`config.mk`:
```
export PLATFORM = asap7
export DESIGN_NAME = bram_port_arbiter
export DESIGN_NICKNAME = d
export VERILOG_FILES = /design/src/rtl/bram_port_arbiter.sv
export SDC_FILE = /design/constraint.sdc
export NUM_CORES = 1
export LEC_CHECK = 0
export BUFFER_PORTS_ARGS = -buffer_cell BUFx4_ASAP7_75t_R
export CAP_MARGIN = 20
export CELL_PAD_IN_SITES_DETAIL_PLACEMENT = 0
export CELL_PAD_IN_SITES_GLOBAL_PLACEMENT = 1
export CORE_MARGIN = 1.5
export CORE_UTILIZATION = 17
export CORNER = TC
export CTS_BUF_LIST = BUFx8_ASAP7_75t_R
export DETAILED_ROUTE_END_ITERATION = 10
export PLACE_DENSITY_LB_ADDON = 0.1
export SETUP_SLACK_MARGIN = 5.0
export SKIP_LAST_GASP = 1
export SLEW_MARGIN = 20
export SYNTH_ARGS = -nofsm -noshare
export SYNTH_HDL_FRONTEND = slang
export SYNTH_SLANG_ARGS = --single-unit
```
`constraint.sdc`:
```
# times in ps, capacitances in fF
create_clock -name clk -period 248 [get_ports clk]
set_clock_uncertainty 15 [all_clocks]
set_input_delay 12.4 -clock clk [delete_from_list [all_inputs] [get_ports clk]]
set_output_delay 12.4 -clock clk [all_outputs]
set_load 2 [all_outputs]
```
`src/rtl/bram_port_arbiter.sv`:
```
// ---------------------------------------------------------------------------
// bram_port_arbiter
//   Two-client round-robin arbiter in front of a simple dual-port BRAM
//   (one write port, one registered read port with 1-cycle latency).
//   The write and read ports have independent arbiters. Each grants at most
//   one client per cycle. Read results are steered back to the client that
//   issued the read by a valid strobe one cycle after the grant.
//
// Ports
//   clk, rst                 clock, asynchronous active-high reset
//   cN_wr_req/addr/data      client N write request (held until granted)
//   cN_wr_gnt                client N write accepted this cycle
//   cN_rd_req/addr           client N read request (held until granted)
//   cN_rd_gnt                client N read accepted this cycle
//   cN_rd_valid              rd_data carries client N's read result
//   rd_data                  shared read-return data (mem_rd_data passthrough)
//   mem_we/wr_addr/wr_data   BRAM write port
//   mem_rd_addr              BRAM read address
//   mem_rd_data              BRAM registered read data
// ---------------------------------------------------------------------------
module bram_port_arbiter #(
    parameter int DATA_WIDTH = 32,
    parameter int ADDR_WIDTH = 10
) (
    input  logic                  clk,
    input  logic                  rst,

    input  logic                  c0_wr_req,
    input  logic [ADDR_WIDTH-1:0] c0_wr_addr,
    input  logic [DATA_WIDTH-1:0] c0_wr_data,
    output logic                  c0_wr_gnt,
    input  logic                  c0_rd_req,
    input  logic [ADDR_WIDTH-1:0] c0_rd_addr,
    output logic                  c0_rd_gnt,
    output logic                  c0_rd_valid,

    input  logic                  c1_wr_req,
    input  logic [ADDR_WIDTH-1:0] c1_wr_addr,
    input  logic [DATA_WIDTH-1:0] c1_wr_data,
    output logic                  c1_wr_gnt,
    input  logic                  c1_rd_req,
    input  logic [ADDR_WIDTH-1:0] c1_rd_addr,
    output logic                  c1_rd_gnt,
    output logic                  c1_rd_valid,

    output logic [DATA_WIDTH-1:0] rd_data,

    output logic                  mem_we,
    output logic [ADDR_WIDTH-1:0] mem_wr_addr,
    output logic [DATA_WIDTH-1:0] mem_wr_data,
    output logic [ADDR_WIDTH-1:0] mem_rd_addr,
    input  logic [DATA_WIDTH-1:0] mem_rd_data
);

    // Favoured client for the next simultaneous request on each port.
    logic       wr_ptr;
    logic       rd_ptr;
    // Read-issue tag travelling alongside the BRAM's one-cycle read latency.
    logic [1:0] vld_p1;

    // ---- Stage 0: combinational grant and BRAM port muxing ----------------
    always_comb begin
        c0_wr_gnt = c0_wr_req & (~c1_wr_req | ~wr_ptr);
        c1_wr_gnt = c1_wr_req & (~c0_wr_req |  wr_ptr);
        c0_rd_gnt = c0_rd_req & (~c1_rd_req | ~rd_ptr);
        c1_rd_gnt = c1_rd_req & (~c0_rd_req |  rd_ptr);
    end

    always_comb begin
        mem_we      = c0_wr_gnt | c1_wr_gnt;
        // Client 0 is the idle default; harmless since mem_we is low then.
        mem_wr_addr = c1_wr_gnt ? c1_wr_addr : c0_wr_addr;
        mem_wr_data = c1_wr_gnt ? c1_wr_data : c0_wr_data;
        mem_rd_addr = c1_rd_gnt ? c1_rd_addr : c0_rd_addr;
    end

    always_ff @(posedge clk or posedge rst) begin
        if (rst) begin
            wr_ptr <= 1'b0;
            rd_ptr <= 1'b0;
            vld_p1 <= 2'b00;
        end else begin
            // The pointer flips away from whoever was just served.
            if (c0_wr_gnt)      wr_ptr <= 1'b1;
            else if (c1_wr_gnt) wr_ptr <= 1'b0;

            if (c0_rd_gnt)      rd_ptr <= 1'b1;
            else if (c1_rd_gnt) rd_ptr <= 1'b0;

            vld_p1 <= {c1_rd_gnt, c0_rd_gnt};
        end
    end

    // ---- Stage 1: read data returns from the BRAM register ----------------
    always_comb begin
        c0_rd_valid = vld_p1[0];
        c1_rd_valid = vld_p1[1];
        rd_data     = mem_rd_data;
    end

endmodule
```
==> reports/results.txt <==
Chip Height: 12.88 um
M3 WL post-DR: 281 um
total die area: 166.0 sq um
Critical Path Source Type: flop
CP arrival: 242 ps
fmax: 3.718 GHz
Fillers: 504
most used flip-flop cell after synthesis: DFFASRHQNx1
via count: 2,233
slew of the pin with the lowest slew margin: 59.91 ps
clock power share: 18.2%
Util after Layout: 36.46%
Tmin final: 269.0 ps
most frequent cells after synthesis: AND3x1 (52), AO21x2 (40), BUFx2 (37), AO21x1 (12), INVx1 (7)
Top delay family on crit path: flip-flops
Final setup viols: 43
ANT cells: 0
WP buf/inv: 2
IO Pins: 233
maximum vdd drop: 1.977 mV
asr flop ratio synth: 100.0%
register area share after synthesis: 9.131%
max-slew violation count: 0
GR Util All Layers: 5.675%
CTS tree: built
CP endpoint kind: output pin
max_slew headroom: 81.28%
gr ovfl total: 0
crit path from: wr_ptr$_DFFE_PP0P_
most common cell in the synthesized netlist: AND3x1
DRT M2 WL: 274 um
RSZ-0062 raised after global routing: true
#FFs+latches synth: 4
detailed placement HPWL: 718.9 um
Crit path largest cell delay: 67 ps
Core Footprint: 95.53 sq um
row count: 36
Final WS setup: -20.98 ps
Worst Path Max Fanout: 30
Worst Hold Slack: 3.607 ps
failing checks: negative setup slack
share of cells above drive strength 1: 74.68%
DR WL M4: 139 um
Routed Antenna Nets: 0
Die W: 12.88 um
Comb pwr share: 74.3%
CP cell instances: NAND2x2 > BUFx12f > AND3x1 > AO21x2 > BUFx4
Synth area leader: AND3x1
clk slew on worst S/H paths: 9 ps
H-tree levels: 1
vias in the first global route: 2,191
r2r startpoint: rd_ptr$_DFFE_PP0P_
CTS sink count: 4
Worst Path Required: 221 ps
drt wl/cell: 2.162 um
starting DRC count in detailed routing: 48
yosys warns: 1
Pleak: 34.15 nW
Crit Path Category: flop to output pin
# port buffers: 168
gpl congestion: 0.5214
post-synthesis cell count: 175
CTS max path bufs: 2
worst skew pair latency: 40 ps
Final nets: 460
largest net degree at the start of global routing: 31
Hold Fails Final Rpt: 0
layout overhead on the synthesized area: 109.7%
pwr dens: 7755 nW/um^2
Seq pwr share: 7.5%
Final Routed Wirelength: 839 um
pre-CTS setup slack: 21.82 ps
Area contributors post-synth: AND3x1 (27%), AO21x2 (25%), BUFx2 (16%), DFFASRHQNx1 (9.1%), AO21x1 (6.3%)
Final TNS setup: -768.8 ps
Internal Pwr Total: 0.1888 mW
status: finished with violations
first-pass GRT wire length: 1196 um
share of the synthesized area in the top cell type: 27.39%
post-synthesis cell area: 16.61 sq um
CTS Root Cell: BUFx8
synth unique cells: 15
switch share: 30.09%
Switch Pwr: 0.08127 mW
Final Cycle Share: 108.5%
Vias/cell: 5.755
Slowest cell on crit path: DFFASRHQNx1
CTS buffer count: 3
Power Total: 0.2701 mW
MaxCap Viol Count: 0
drt pass-1 iters: 2
hold crit path type: input port to async pin
Mean Syn Cell Area: 0.09490 sq um
Initial Util: 17.38%
top routing layer used: M6
drt drc: 0
==> cell families (layout without fill, tap and decap cells) <==
| family | after synthesis | after routing | share of synthesized area (%) |
|---|---|---|---|
| other cells | 1 | 4 | 0.2634 |
| compound gates | 54 | 54 | 32.13 |
| simple gates | 61 | 62 | 33.01 |
| buf+inv | 55 | 192 | 25.46 |
| flops | 4 | 4 | 9.131 |
==> power by group through the flow <==
stage          registers [mW]  clock network, mW  logic [mW]
2_1_floorplan          0.0201                  0       0.105
3_3_place_gp           0.0202                  0       0.193
3_5_place_dp           0.0203                  0       0.192
4_1_cts                0.0203             0.0494       0.202
5_1_grt                0.0205             0.0517       0.210
6_report               0.0203             0.0491       0.201
==> timing repair <==
action                                  in CTS  in global routing
setup buffers                                1                  1
pin swaps                                   13                  8
endpoints found under the setup margin      54                 54
resized for setup                           22                  4
cloned                                       2                  1
endpoints found under the hold margin        7                  0
hold buffers                                 4                  0
==> path summary, 6_finish.rpt <==
check                                       to  slack, ps  depth (start not counted)
max                             mem_wr_addr[3]        -21                          5
min                        vld_p1[0]$_DFF_PP0_          4                          4
max reg2reg                vld_p1[1]$_DFF_PP0_         72                          4
min reg2reg                 rd_ptr$_DFFE_PP0P_         70                          2
max in group asynchronous   wr_ptr$_DFFE_PP0P_        203                          4
min in group clk            rd_ptr$_DFFE_PP0P_          4                          3
==> metal layers <==
layer,up-vias,track usage (%)
M1,854,-
M2,1013,10.79
M4,146,4.355
M6,0,0.2640
M3,210,8.352
M7,-,0
M5,10,5.048
==> registers in the layout, summed over array words and instances, names as in the netlist <==
name	count
rd_ptr	1
wr_ptr	1
vld_p1	2
==> layout make-up <==
cell class	instances	area, sq um	area share, %
Tie cell	4	0.1750	0.5023
Multi-Input combinational cell	116	11.08	31.81
Sequential cell	4	1.516	4.353
Tap cell	72	2.100	6.028
Inverter	7	0.3208	0.9209
Clock buffer	3	0.5249	1.507
Timing Repair Buffer	182	19.11	54.88
==> tightest hold or removal path, stage by stage <==
cell   delay, ps
BUFx2         15
BUFx4         24
BUFx2         18
INVx1         17
==> per-stage QoR <==
stage,cell area [sq um],std cells
floorplan,16.74,178
global placement,32.79,377
detailed placement,32.79,377
CTS,34.69,387
global route,34.83,388
finish,34.83,388
==> cells in the final DEF (no fill, tap or decap) <==
| cell type | n |
|---|---|
| NAND2x1 | 2 |
| TIEHIx1 | 4 |
| BUFx4 | 157 |
| BUFx8 | 3 |
| OR2x4 | 1 |
| OA21x2 | 2 |
| AO21x2 | 40 |
| NAND2x2 | 5 |
| INVx1 | 6 |
| AO21x1 | 12 |
| BUFx12f | 2 |
| AND2x2 | 2 |
| BUFx3 | 3 |
| BUFx4f | 11 |
| INVx2 | 1 |
| BUFx6f | 5 |
| BUFx2 | 4 |
| AND3x1 | 52 |
| DFFASRHQNx1 | 4 |
Power figures use the tool's default switching activity.
